<file path="src/rtl/muldiv_iterative.sv">
// -----------------------------------------------------------------------------
// muldiv_iterative
//   Iterative RV32M multiply/divide unit. Accepts one operation at a time,
//   computes one result bit per cycle (shift-add for MUL*, restoring
//   shift-subtract for DIV*/REM*), and produces a single register-file
//   write-back per operation. Divide-by-zero and signed overflow skip the
//   iteration and complete in the cycle after accept.
//
// Ports
//   clk          rising-edge clock
//   async_reset  synchronous active-high reset
//   start        issue operation (accepted only when idle)
//   funct3       000 MUL 001 MULH 010 MULHSU 011 MULHU
//                100 DIV 101 DIVU 110 REM  111 REMU
//   rs1_val      operand A / dividend
//   rs2_val      operand B / divisor
//   rd_addr_in   destination register
//   flush        abort any in-flight operation (wins over start)
//   busy         high from the cycle after accept through the result cycle
//   done         one-cycle pulse in the result cycle
//   wb_en        register-file write enable (done && wb_addr != 0)
//   wb_addr      latched destination register
//   wb_data      result, held until the next done
// -----------------------------------------------------------------------------
module muldiv_iterative #(
  parameter int bits           = 32,
  parameter int reg_addr_width = 5
) (
  input  logic                      clk,
  input  logic                      async_reset,
  input  logic                      start,
  input  logic [2:0]                funct3,
  input  logic [bits-1:0]           rs1_val,
  input  logic [bits-1:0]           rs2_val,
  input  logic [reg_addr_width-1:0] rd_addr_in,
  input  logic                      flush,
  output logic                      busy,
  output logic                      done,
  output logic                      wb_en,
  output logic [reg_addr_width-1:0] wb_addr,
  output logic [bits-1:0]           wb_data
);

  localparam int CW = $clog2(bits);

  localparam logic [2:0] OP_MUL    = 3'b000;
  localparam logic [2:0] OP_MULH   = 3'b001;
  localparam logic [2:0] OP_MULHSU = 3'b010;
  localparam logic [2:0] OP_DIV    = 3'b100;
  localparam logic [2:0] OP_REM    = 3'b110;

  localparam logic [bits-1:0] INT_MIN  = {1'b1, {(bits-1){1'b0}}};
  localparam logic [bits-1:0] ALL_ONES = '1;

  typedef enum logic [1:0] {IDLE, CALC, DONE} state_t;

  // Two's complement conditional negation on a result word.
  function automatic logic [bits-1:0] cond_neg_w(input logic [bits-1:0] v,
                                                 input logic            n);
    return n ? -v : v;
  endfunction

  // Two's complement conditional negation on the double-width product.
  function automatic logic [2*bits-1:0] cond_neg_2w(input logic [2*bits-1:0] v,
                                                    input logic              n);
    return n ? -v : v;
  endfunction

  // ---------------------------------------------------------------------------
  // State and next-state registers
  // ---------------------------------------------------------------------------
  state_t                    state_q, state_d;
  logic [CW-1:0]             cnt_q, cnt_d;
  logic [2:0]                op_q, op_d;
  logic [2*bits-1:0]         acc_q, acc_d;   // {hi, lo}: product or {rem, quotient}
  logic [bits-1:0]           b_q, b_d;       // |multiplicand| or |divisor|
  logic                      neg_q, neg_d;   // product / quotient sign
  logic                      rneg_q, rneg_d; // remainder sign (dividend sign)
  logic                      busy_q, busy_d;
  logic                      done_q, done_d;
  logic                      wb_en_q, wb_en_d;
  logic [reg_addr_width-1:0] wb_addr_q, wb_addr_d;
  logic [bits-1:0]           wb_data_q, wb_data_d;

  // Operand conditioning at accept
  logic            a_signed, b_signed, sa, sb, is_div;
  logic [bits-1:0] abs_a, abs_b;

  // One iteration step
  logic [bits-1:0]   hi, lo;
  logic [bits:0]     mul_sum;
  logic [bits:0]     r_sh, r_diff;
  logic              r_ge;
  logic [2*bits-1:0] acc_step;
  logic [2*bits-1:0] prod;
  logic [bits-1:0]   result;

  always_comb begin
    is_div   = funct3[2];
    // MUL's low word is sign-agnostic, so it runs on raw operands.
    a_signed = (funct3 == OP_MULH) || (funct3 == OP_MULHSU) ||
               (funct3 == OP_DIV)  || (funct3 == OP_REM);
    b_signed = (funct3 == OP_MULH) || (funct3 == OP_DIV) || (funct3 == OP_REM);
    sa       = a_signed & rs1_val[bits-1];
    sb       = b_signed & rs2_val[bits-1];
    abs_a    = cond_neg_w(rs1_val, sa);
    abs_b    = cond_neg_w(rs2_val, sb);
  end

  always_comb begin
    hi      = acc_q[2*bits-1:bits];
    lo      = acc_q[bits-1:0];
    // Shift-add: add multiplicand when the current multiplier LSB is set,
    // then shift the whole {carry, hi, lo} right by one.
    mul_sum = {1'b0, hi} + (lo[0] ? {1'b0, b_q} : '0);
    // Restoring divide: shift next dividend bit into the remainder and try
    // the subtraction; the borrow bit tells whether it fits.
    r_sh    = {hi, lo[bits-1]};
    r_diff  = r_sh - {1'b0, b_q};
    r_ge    = ~r_diff[bits];
    if (op_q[2])
      acc_step = {(r_ge ? r_diff[bits-1:0] : r_sh[bits-1:0]), lo[bits-2:0], r_ge};
    else
      acc_step = {mul_sum, lo[bits-1:1]};

    // Final sign fix-up and word select, applied to the last step's value so
    // the result is registered on entry to DONE.
    prod = cond_neg_2w(acc_step, neg_q);
    if (op_q[2]) begin
      if (op_q[1])
        result = cond_neg_w(acc_step[2*bits-1:bits], rneg_q);
      else
        result = cond_neg_w(acc_step[bits-1:0], neg_q);
    end else if (op_q == OP_MUL) begin
      result = prod[bits-1:0];
    end else begin
      result = prod[2*bits-1:bits];
    end
  end

  // ---------------------------------------------------------------------------
  // Next-state logic
  // ---------------------------------------------------------------------------
  always_comb begin
    state_d   = state_q;
    cnt_d     = cnt_q;
    op_d      = op_q;
    acc_d     = acc_q;
    b_d       = b_q;
    neg_d     = neg_q;
    rneg_d    = rneg_q;
    busy_d    = busy_q;
    done_d    = 1'b0;
    wb_en_d   = 1'b0;
    wb_addr_d = wb_addr_q;
    wb_data_d = wb_data_q;

    if (flush) begin
      state_d = IDLE;
      busy_d  = 1'b0;
    end else begin
      unique case (state_q)
        IDLE: begin
          if (start) begin
            op_d      = funct3;
            wb_addr_d = rd_addr_in;
            busy_d    = 1'b1;
            if (is_div && (rs2_val == '0)) begin
              state_d   = DONE;
              done_d    = 1'b1;
              wb_en_d   = (rd_addr_in != '0);
              wb_data_d = funct3[1] ? rs1_val : ALL_ONES;
            end else if (((funct3 == OP_DIV) || (funct3 == OP_REM)) &&
                         (rs1_val == INT_MIN) && (rs2_val == ALL_ONES)) begin
              state_d   = DONE;
              done_d    = 1'b1;
              wb_en_d   = (rd_addr_in != '0);
              wb_data_d = funct3[1] ? '0 : INT_MIN;
            end else begin
              // Both algorithms start with |A| in the low half and zero above.
              state_d = CALC;
              cnt_d   = CW'(bits - 1);
              acc_d   = {{bits{1'b0}}, abs_a};
              b_d     = abs_b;
              neg_d   = sa ^ sb;
              rneg_d  = sa;
            end
          end
        end
        CALC: begin
          acc_d = acc_step;
          cnt_d = cnt_q - 1'b1;
          if (cnt_q == '0) begin
            state_d   = DONE;
            done_d    = 1'b1;
            wb_en_d   = (wb_addr_q != '0);
            wb_data_d = result;
          end
        end
        DONE: begin
          state_d = IDLE;
          busy_d  = 1'b0;
        end
        default: begin
          state_d = IDLE;
          busy_d  = 1'b0;
        end
      endcase
    end
  end

  // ---------------------------------------------------------------------------
  // Registers
  // ---------------------------------------------------------------------------
  always_ff @(posedge clk) begin
    if (async_reset) begin
      state_q   <= IDLE;
      cnt_q     <= '0;
      op_q      <= '0;
      acc_q     <= '0;
      b_q       <= '0;
      neg_q     <= 1'b0;
      rneg_q    <= 1'b0;
      busy_q    <= 1'b0;
      done_q    <= 1'b0;
      wb_en_q   <= 1'b0;
      wb_addr_q <= '0;
      wb_data_q <= '0;
    end else begin
      state_q   <= state_d;
      cnt_q     <= cnt_d;
      op_q      <= op_d;
      acc_q     <= acc_d;
      b_q       <= b_d;
      neg_q     <= neg_d;
      rneg_q    <= rneg_d;
      busy_q    <= busy_d;
      done_q    <= done_d;
      wb_en_q   <= wb_en_d;
      wb_addr_q <= wb_addr_d;
      wb_data_q <= wb_data_d;
    end
  end

  assign busy    = busy_q;
  assign done    = done_q;
  assign wb_en   = wb_en_q;
  assign wb_addr = wb_addr_q;
  assign wb_data = wb_data_q;

endmodule

</file>
<file path="config.mk">
export PLATFORM = asap7
export DESIGN_NAME = muldiv_iterative
export DESIGN_NICKNAME = d
export VERILOG_FILES = /design/src/rtl/muldiv_iterative.sv
export SDC_FILE = /design/constraint.sdc
export NUM_CORES = 1
export LEC_CHECK = 0
export ABC_CLOCK_PERIOD_IN_PS = 1540
export BUFFER_PORTS_ARGS = -buffer_cell BUFx2_ASAP7_75t_R
export CAP_MARGIN = 20
export CORE_UTILIZATION = 50
export CORNER = TC
export CTS_CLUSTER_SIZE = 40
export DETAILED_ROUTE_END_ITERATION = 12
export PLACE_DENSITY = 0.73
export SYNTH_ARGS = -nofsm -noshare
export SYNTH_HDL_FRONTEND = slang
export SYNTH_SLANG_ARGS = --single-unit
</file>
<file path="constraint.sdc">
# times in ps, capacitances in fF
create_clock -name clk -period 1540 [get_ports clk]
set_input_delay 77 -clock clk [delete_from_list [all_inputs] [get_ports clk]]
set_output_delay 77 -clock clk [all_outputs]
set_load 3 [all_outputs]
</file>
==> results.ini, run 1 <==
[route]
drcViolationCount = 0
ant_nets = 0
viasPerCell = 9.51
routed_wl_um = 8650
drtPass1Iterations = 5
drtIter0Drc = 641
vias = 25300
wire_per_inst_um = 3.25

[power_and_ir_drop]
ir_worst_vdd_mv = 1.11
power_density_nw_per_um2 = 1670
power.leakage_nw = 287

[floorplanning]
coreArea_um2 = 583
io_pins = 116
row_count = 89
fp.dieW_um = 26.3
start_util = 0.507
dieArea_um2 = 692
die_h_um = 26.3

[status]
status = complete, no violations

[synthesis]
synthAdderAreaFrac = 0.0160
synth_seq_cells = 148
synth_compound_area_frac = 0.331
synth_xor_area_frac = 0.144
netlist_area_um2 = 295
syn_inst = 2532
synth.distinct_cells = 53
synth_top_area_cell = DFFHQNx1
ys_warn_count = 1
synth_comb_area_leader = compound AO/OA/AOI/OAI gates
synth-simple-area-share = 0.288
yosysTopAreaCellShare = 0.146
syn-num-nets = 2610
synth_area_leaders = DFFHQNx1, XNOR2x2, AND2x2, OA211x2, AO21x1
ys_seq_area_frac = 0.146
avgSynthCellArea_um2 = 0.117

[clock_network]
clkLatencyLatePin_ps = 102
cts_sinks = 148
cts_setup_buffers = 0
clk_path_buf_depth = 2
post_cts_resized = 0
postCtsHoldBufs = 0
cts_max_level = 4
cts-root-buf = BUFx8
clk_pin_slew_ps = 16
cts_inserted_buffers = 17
cts_tree = done

[critical_path]
cp_max_fo = 37
crit_type = flop to flop
worstSetupEndpointType = flop
crit_required_ps = 1621
arrival_ps = 933
critPathLaunchType = flop

[grt]
grt_max_degree = 78
use_m4 = 0.0406
grt_overflow = 0
grt_pass1_vias = 21600
grt.m3_usage = 0.289
grt_pass1_wl_um = 12600
busiest_layer = M2
grt.total_usage = 0.145
grtUsagem2 = 0.335

[place]
gp_congestion = 0.636
numPortBuffers = 115
preCtsSetupSlack_ps = 657
hpwlAfterDp_um = 6610

[cells_and_area]
drive_gt1_frac = 0.459
diodes = 0
nets = 2546
area_growth_pct = 2.60
fillers = 3007

[timing]
finalCritPeriodShare = 0.553
setup_viol = 0
hold_viol_final = 0
fmax_ghz = 1.17
tightest_slew_ps = 271
rsz0062_at_grt = no
report.final.slew_viol_count = 0
min_period_ps = 852
fin_ws_ps = 688
tns_ps = 0
slew_headroom = 0.153
fin_skew_ps = 33.0

[hold_path]
holdCritPathClass = primary input to flop

[job]
maxCapViolations = 0

==> cell type report <==
class	instances	area, um2	share of cell area
Timing Repair Buffer	130	9.81	0.0324
Clock buffer	24	6.94	0.0229
Clock inverter	8	1.68	0.00553
Sequential cell	148	43.2	0.143
Multi-Input combinational cell	2027	230	0.758
Tap cell	178	5.19	0.0171
Inverter	144	6.34	0.0209
==> power by group <==
part           leakage, nW  switching, mW  total [mW]  internal (mW)
combinational          242          0.109       0.211          0.102
clock                 11.9         0.0604       0.160         0.0993
sequential            33.1         0.0123       0.135          0.123
total                  287          0.181       0.506          0.324
==> cell usage in the layout (no fill, tap or decap), types with 85 or more instances in the layout <==
| cell | count |
|---|---|
| XNOR2x2 | 179 |
| AND2x2 | 236 |
| NAND2x1 | 162 |
| OR2x2 | 85 |
| AND3x1 | 101 |
| OA21x2 | 118 |
| NOR2x1 | 86 |
| INVx1 | 141 |
| AO21x1 | 214 |
| BUFx2 | 115 |
| DFFHQNx1 | 145 |
| OA211x2 | 169 |
==> registers in the layout, summed over array words and instances (netlist names) <==
register / flops
state_q: 2
wb_en: 1
b_q: 32
wb_addr: 5
wb_data: 32
done: 1
neg_q: 1
op_q: 3
cnt_q: 5
rneg_q: 1
busy: 1
acc_q: 64
==> worst paths after layout <==
| kind | startpoint | slack, ps | cells after the start | end |
|---|---|---|---|---|
| max reg2reg | b_q[13] | 688 | 16 | wb_data[16] |
| min | start | 9 | 3 | busy |
| min reg2reg | busy | 54 | 1 | busy |
| max | b_q[13] | 688 | 16 | wb_data[16] |
==> synthesized netlist by cell type, drive strengths merged <==
library cell and n:
AND2 237, AND3 104, AND4 78, AND5 21, AO21 217, AO211 11, AO22 23, AO221 37
AO222 4, AO31 17, AO32 32, AO33 1, AOI21 33, AOI211 46, AOI22 6, AOI221 5
BUF 213, DFFHQN 148, FA 2, INV 144, MAJ 33, NAND2 162, NAND3 9, NOR2 86
NOR3 7, OA21 118, OA211 169, OA22 7, OA221 1, OA222 1, OA31 11, OA33 1
OAI21 36, OAI22 37, OR2 85, OR3 72, OR4 26, OR5 28, XNOR2 182, XOR2 82
==> cell families (layout without fill, tap and decap cells) <==
logic type | count (synthesis) | after routing
and+or+nand+nor | 915 | 915
buffers and inverters | 357 | 306
xor gates and xnor gates | 264 | 264
adders and majority gates | 35 | 35
AOI/OAI and AO/OA | 813 | 813
DFF | 148 | 148
==> through the flow <==
step,hold WS (ps),cell area [um2],cells,utilization,power [mW]
global placement,54.1,294,2627,0.505,0.344
floorplan,52.0,295,2532,-,0.316
detailed placement,54.7,294,2627,0.505,0.346
CTS,20.7,303,2659,0.520,0.502
finish,8.76,303,2659,0.520,0.506
global route,7.90,303,2659,0.520,0.515
==> layer usage <==
metal  wire, um  part of all wire
M2         2960              0.34
M6            0                 0
M3         4170              0.48
M7           12            0.0014
M5          308             0.036
M4         1200              0.14
==> worst max-delay path, stage by stage (launching register included) <==
cell	delay, ps
DFFHQNx1	98
XNOR2x2	64
AND2x2	33
AND2x2	24
AND2x2	22
AOI221x1	63
NOR3x2	87
OA211x2	59
OR5x1	76
AND5x2	58
AND3x1	43
AND2x2	40
OR3x1	31
AO21x1	23
AND5x1	25
AO221x1	30
OA211x2	35
No activity file was read; power rests on OpenSTA's default activity.
==> inputs of run 2 (changes only) <==
--- a/config.mk
+++ b/config.mk
@@ -5,7 +5,8 @@
 export SDC_FILE = /design/constraint.sdc
 export NUM_CORES = 1
 export LEC_CHECK = 0
-export ABC_CLOCK_PERIOD_IN_PS = 1540
+export ABC_AREA = 1
+export ABC_CLOCK_PERIOD_IN_PS = 845
 export BUFFER_PORTS_ARGS = -buffer_cell BUFx2_ASAP7_75t_R
 export CAP_MARGIN = 20
 export CORE_UTILIZATION = 50
==> constraint.sdc (replaced) <==
# times in ps, capacitances in fF
create_clock -name clk -period 845 [get_ports clk]
set_input_delay 42.25 -clock clk [delete_from_list [all_inputs] [get_ports clk]]
set_output_delay 42.25 -clock clk [all_outputs]
set_load 3 [all_outputs]
==> run 2 against run 1 <==
Register-to-register slack got worse by 580 ps. Maximum frequency is 15% higher. Via count increased by 6.1%. Combinational power grew 93%. Core utilization up 1.1 points. Flip-flop and latch count stayed put. Sequential power grew 80%. Synthesized cell count is 19% higher.
==> results.ini, run 2 <==
[status]
status = complete, no violations

[route]
routed_wl_um = 9120  ; +5.4%
wire_per_inst_um = 2.80  ; -14%
drtPass1Iterations = 4  ; -1
viasPerCell = 8.25  ; -13%
drcViolationCount = 0  ; unchanged
vias = 26800  ; +6.1%
ant_nets = 0  ; unchanged
drtIter0Drc = 547  ; -15%

[clock_network]
cts_tree = done
cts_setup_buffers = 0  ; unchanged
post_cts_resized = 0  ; unchanged
clk_pin_slew_ps = 13  ; -2 ps
cts-root-buf = BUFx8
cts_inserted_buffers = 17  ; unchanged
cts_max_level = 4  ; unchanged
postCtsHoldBufs = 12  ; +12
cts_sinks = 148  ; unchanged
clk_path_buf_depth = 2  ; unchanged
clkLatencyLatePin_ps = 85  ; -18 ps

[timing]
tns_ps = 0  ; unchanged
setup_viol = 0  ; unchanged
report.final.slew_viol_count = 0  ; unchanged
fin_skew_ps = 7.25  ; -25.7 ps
slew_headroom = 0.0968  ; -0.0558
rsz0062_at_grt = no
finalCritPeriodShare = 0.876  ; +0.323
min_period_ps = 741  ; -111 ps
hold_viol_final = 0  ; unchanged
tightest_slew_ps = 289  ; +17.9 ps
fmax_ghz = 1.35  ; +15%
fin_ws_ps = 104  ; -584 ps

[place]
numPortBuffers = 115  ; unchanged
gp_congestion = 0.662  ; +4.0%
postPlaceCellArea_um2 = 322  ; +9.3%
hpwlAfterDp_um = 7440  ; +12%
preCtsSetupSlack_ps = 129  ; -529 ps

[floorplanning]
row_count = 92  ; +3.4%
fp.dieW_um = 27.1  ; +3.1%
coreArea_um2 = 622  ; +6.8%
start_util = 0.507  ; about the same
die_h_um = 27.1  ; +3.1%
dieArea_um2 = 736  ; +6.3%
io_pins = 116  ; unchanged

[synthesis]
syn_inst = 3014  ; +19%
avgSynthCellArea_um2 = 0.105  ; -10%
ys_warn_count = 1  ; unchanged
ys_seq_area_frac = 0.137  ; -0.00940
synth_flop_cell = DFFHQNx1
synth_top_area_cell = DFFHQNx1
netlist_area_um2 = 316  ; +6.9%
synth_seq_cells = 148  ; unchanged
synth.distinct_cells = 43  ; -19%
syn-num-nets = 3092  ; +18%
ys_top_cells_by_count = INVx1, NAND2x1, NOR2x1
yosysTopAreaCellShare = 0.137  ; -0.00940
synth_area_leaders = DFFHQNx1, AOI21x1, NAND2x1, NOR2x1, OAI21x1
synth.most_common_cell = INVx1
ys_async_sr_fraction = 0  ; unchanged

[grt]
grt_overflow = 0  ; unchanged
grt_max_degree = 81  ; +3.8%
grt.total_usage = 0.148  ; +0.00223
grt_pass1_wl_um = 13500  ; +6.7%
grt_pass1_vias = 23700  ; +10%

[critical_path]
crit_required_ps = 906  ; -715 ps
crit_type = flop to flop
critPathLaunchType = flop
cp_max_fo = 16  ; -57%
arrival_ps = 801  ; -131 ps
worstSetupEndpointType = flop

[cells_and_area]
regMostFlops = acc_q
final_cell_mix = INVx1, NAND2x1, NOR2x1, AOI21x1, OAI21x1
stdcell_area_um2 = 331  ; +9.2%
diodes = 0  ; unchanged
nets = 3135  ; +23%
layout_commonest_cell = INVx1
fillers = 3241  ; +7.8%
area_growth_pct = 4.79
drive_gt1_frac = 0.252  ; -0.207
largest_reg_flops = 64  ; unchanged

[power_and_ir_drop]
ir_worst_vdd_mv = 1.66  ; +50%
power.leakage_nw = 306  ; +6.6%
power_density_nw_per_um2 = 2870  ; +72%
power_mw = 0.948  ; +87%

[hold_path]
holdCritPathClass = primary input to flop

[job]
maxCapViolations = 0  ; unchanged

run 2: cell types whose count changed after synthesis, moves of 80 or more:
cell     change
INVx1      +278
OAI21x1    +192
NOR2x1     +277
XNOR2x2    -150
OA211x2    -147
AND2x2     -102
AOI21x1    +280
OR2x2       -80
BUFx2       -91
OA21x2      +91
NAND2x1    +207
run 2: stage by stage:
stage | std cells | util | hold WS, ps
after floorplan | 3014 | - | 53.1
after global placement | 3210 | 0.517 | 57.0
after detailed placement | 3210 | 0.517 | 57.8
after CTS | 3253 | 0.531 | 1.78
after global routing | 3253 | 0.531 | 4.00
final | 3253 | 0.531 | 6.96
run 2: critical path, stage by stage, from the launching register on:
cell,delay [ps]
DFFHQNx1,62
INVx1,21
NAND2x1,20
INVx1,17
FAx1,33
INVx1,24
NOR2x1,16
OAI21x1,15
OAI21x1,29
NAND2x1,15
AOI21x1,24
OAI21x1,35
NAND2x2,66
BUFx3,47
AOI21x1,14
AOI21x1,36
NOR2x1,32
NAND2x1,27
NOR2x1,30
NAND2x1,35
INVx1,17
AOI21x1,17
AND2x2,28
OA21x2,22
OAI21x1,10
AOI21x1,14
run 2: report_power, final:
group          internal, mW  total, mW  switching (mW)  leakage [nW]
Combinational         0.162      0.408           0.245           261
Sequential            0.224      0.243          0.0196          33.1
Clock                 0.192      0.297           0.105          12.4
Total                 0.578      0.948           0.369           306
run 2: kinds of logic (layout without fill, tap and decap cells):
| group | count (synthesis) | after routing | share of synthesized area |
|---|---|---|---|
| adders and majority gates | 2 | 2 | 0.00129 |
| DFF | 148 | 148 | 0.137 |
| and+or+nand+nor | 1084 | 1084 | 0.320 |
| xor gates and xnor gates | 174 | 174 | 0.0887 |
| buffers and inverters | 560 | 615 | 0.0928 |
| AOI/OAI and AO/OA | 1046 | 1046 | 0.360 |
run 2: cell type report:
cell class	instances	area, um2	area share
clock buffers	25	7.48	0.0226
clock inverters	6	0.758	0.00229
inverters	435	19.3	0.0583
multi-input cells	2306	243	0.735
flip-flops and latches	148	43.2	0.131
well taps	184	5.37	0.0162
repair buffers	149	11.5	0.0347
run 2: path summary, 6_finish.rpt:
path | start | endpoint | slack [ps] | cells after the start
setup reg to reg | b_q[0] | wb_data[26] | 104 | 25
hold reg to reg | acc_q[22] | acc_q[22] | 58 | 1
setup / recovery | b_q[0] | wb_data[26] | 104 | 25
hold / removal | rs1_val[10] | wb_data[10] | 7 | 4
run 2: metal layers:
layer	global-route usage	part of all wire	up-vias	wire length [um]
M7	0	0	-	0
M6	0	0.00011	0	1
M5	0.0302	0.025	4	228
M4	0.0540	0.15	208	1340
M3	0.304	0.49	2162	4480
M2	0.328	0.34	14500	3060
M1	-	-	9939	-
==> inputs of run 3 (changes only) <==
--- a/config.mk
+++ b/config.mk
@@ -14,6 +14,7 @@
 export CTS_CLUSTER_SIZE = 40
 export DETAILED_ROUTE_END_ITERATION = 12
 export PLACE_DENSITY = 0.73
+export REMOVE_ABC_BUFFERS = 1
 export SYNTH_ARGS = -nofsm -noshare
 export SYNTH_HDL_FRONTEND = slang
 export SYNTH_SLANG_ARGS = --single-unit
==> run 3 against run 2 <==
First-iteration DRC count is 16% lower. Register-to-register slack lost 13 ps. Maximum frequency shrank 1.7%. Critical endpoint is now wb_data[31].
==> results.ini, run 3 (synthesized netlist as in run 2, its figures left out) <==
[status]
status = complete, no violations

[route]
wl_m4_um = 1210  ; -9.8%
ant_nets = 0  ; unchanged
dr_wl_m3_um = 4580  ; +2.1%
viasPerCell = 8.22  ; -0.37%
routed_wl_um = 9040  ; -0.89%
drtPass1Iterations = 4  ; unchanged
vias = 26800  ; +0.030%
drtIter0Drc = 457  ; -16%
wl_m2_um = 3000  ; -1.8%
drcViolationCount = 0  ; unchanged
wire_per_inst_um = 2.77  ; -1.3%

[cells_and_area]
fillers = 3292  ; +1.6%
drive_gt1_frac = 0.255  ; +0.00316
final_cell_mix = INVx1, NAND2x1, NOR2x1, AOI21x1, OAI21x1
area_growth_pct = 5.20
largest_reg_flops = 64  ; unchanged
finalNonFillerCells = 3266  ; +0.40%
seqCellArea_um2 = 43.2  ; unchanged
nets = 3147  ; +0.38%
stdcell_area_um2 = 332  ; +0.39%
fin_util = 0.533  ; +0.00209
layout_commonest_cell = INVx1
multiInputGateArea_um2 = 243  ; unchanged
diodes = 0  ; unchanged
regMostFlops = acc_q

[floorplanning]
start_util = 0.507  ; unchanged
die_h_um = 27.1  ; unchanged
dieArea_um2 = 736  ; unchanged
io_pins = 116  ; unchanged
coreArea_um2 = 622  ; unchanged
row_count = 92  ; unchanged
fp.dieW_um = 27.1  ; unchanged

[hold_path]
holdCritPathClass = primary input to flop

[power_and_ir_drop]
power_density_nw_per_um2 = 2800  ; -2.5%
power.leakage_nw = 306  ; about the same
ir_worst_vdd_mv = 1.41  ; -15%
power_mw = 0.928  ; -2.1%

[place]
hpwlAfterDp_um = 7350  ; -1.2%
gp_congestion = 0.673  ; +1.7%
dp_cells = 3211  ; +0.031%
numPortBuffers = 115  ; unchanged
preCtsSetupSlack_ps = 105  ; -23.7 ps
postPlaceCellArea_um2 = 322  ; about the same

[critical_path]
critPathLaunchType = flop
critical_path.top_delay_family = simple AND/OR/NAND/NOR gates
worstSetupEndpointType = flop
cp_max_fo = 21  ; +5
slowest_stage = NAND2x2
max_stage_delay_ps = 78  ; +12 ps
arrival_ps = 822  ; +21 ps
critPathBufInv = 4  ; -1
crit_type = flop to flop
crit_required_ps = 914  ; +8 ps

[grt]
grt.total_usage = 0.146  ; -0.00153
grt_max_degree = 92  ; +14%
grt_overflow = 0  ; unchanged
grt_pass1_wl_um = 13400  ; -0.66%
grt_pass1_vias = 23900  ; +0.92%

[timing]
hold-worst-slack_ps = 1.19  ; -5.77 ps
fin_ws_ps = 91.9  ; -12.6 ps
fin_skew_ps = 21.4  ; +14.2 ps
setup_viol = 0  ; unchanged
rsz0062_at_grt = no
tns_ps = 0  ; unchanged
report.final.slew_viol_count = 0  ; unchanged
fmax_ghz = 1.33  ; -1.7%
min_period_ps = 753  ; +12.6 ps
tightest_slew_ps = 319  ; +30.3 ps
hold_viol_final = 0  ; unchanged
finalCritPeriodShare = 0.891  ; +0.0149
slew_headroom = 0.00226  ; -0.0946

[clock_network]
cts-root-buf = BUFx8
cts_tree = done
cts_inserted_buffers = 17  ; unchanged
clk_path_buf_depth = 2  ; unchanged
cts_max_level = 4  ; unchanged
cts_setup_buffers = 0  ; unchanged
cts_sinks = 148  ; unchanged
clk_pin_slew_ps = 14  ; about the same
clkLatencyLatePin_ps = 97  ; +12 ps

[job]
maxCapViolations = 0  ; unchanged

run 3: cell types whose count changed in the layout (fill, tap and decap cells not counted), sizes merged:
cell	change
BUF	+8
CKINVDC	+5
run 3: final timing paths:
kind | startpoint | end | slack, ps | cells after the start
max | b_q[0] | wb_data[31] | 92 | 25
min | rs1_val[17] | wb_data[17] | 1 | 4
max reg2reg | b_q[0] | wb_data[31] | 92 | 25
min reg2reg | acc_q[22] | acc_q[22] | 57 | 1
run 3: routing by layer:
metal | share of wire | track usage | vias up
M4 | 0.13 | 0.0444 | 243
M1 | - | - | 9963
M3 | 0.51 | 0.312 | 2097
M7 | 0 | 0 | -
M5 | 0.027 | 0.0296 | 2
M2 | 0.33 | 0.319 | 14500
M6 | 0 | 0 | 0
run 3: layout make-up:
| class | instances | share of cell area |
|---|---|---|
| clock inverter | 11 | 0.00738 |
| inverter | 435 | 0.0581 |
| multi-input combinational | 2306 | 0.732 |
| tap | 184 | 0.0162 |
| timing repair buffer | 161 | 0.0374 |
| clock buffer | 21 | 0.0185 |
| sequential | 148 | 0.130 |
run 3: power breakdown:
| group | internal (mW) | total, mW | switching, mW |
|---|---|---|---|
| combinational | 0.163 | 0.411 | 0.248 |
| clock | 0.163 | 0.277 | 0.114 |
| sequential | 0.223 | 0.239 | 0.0159 |
run 3: tightest hold or removal path: cells and delay by family:
| family | cells | cell delay, ps |
|---|---|---|
| AO/OA/AOI/OAI | 3 | 45 |
| buffers and inverters | 1 | 21 |
run 3: repair_timing:
item                                    CTS  global route
hold endpoints to repair                 12            12
endpoints found under the setup margin    0             0
gates resized for setup                   0             0
hold buffers                             12            11
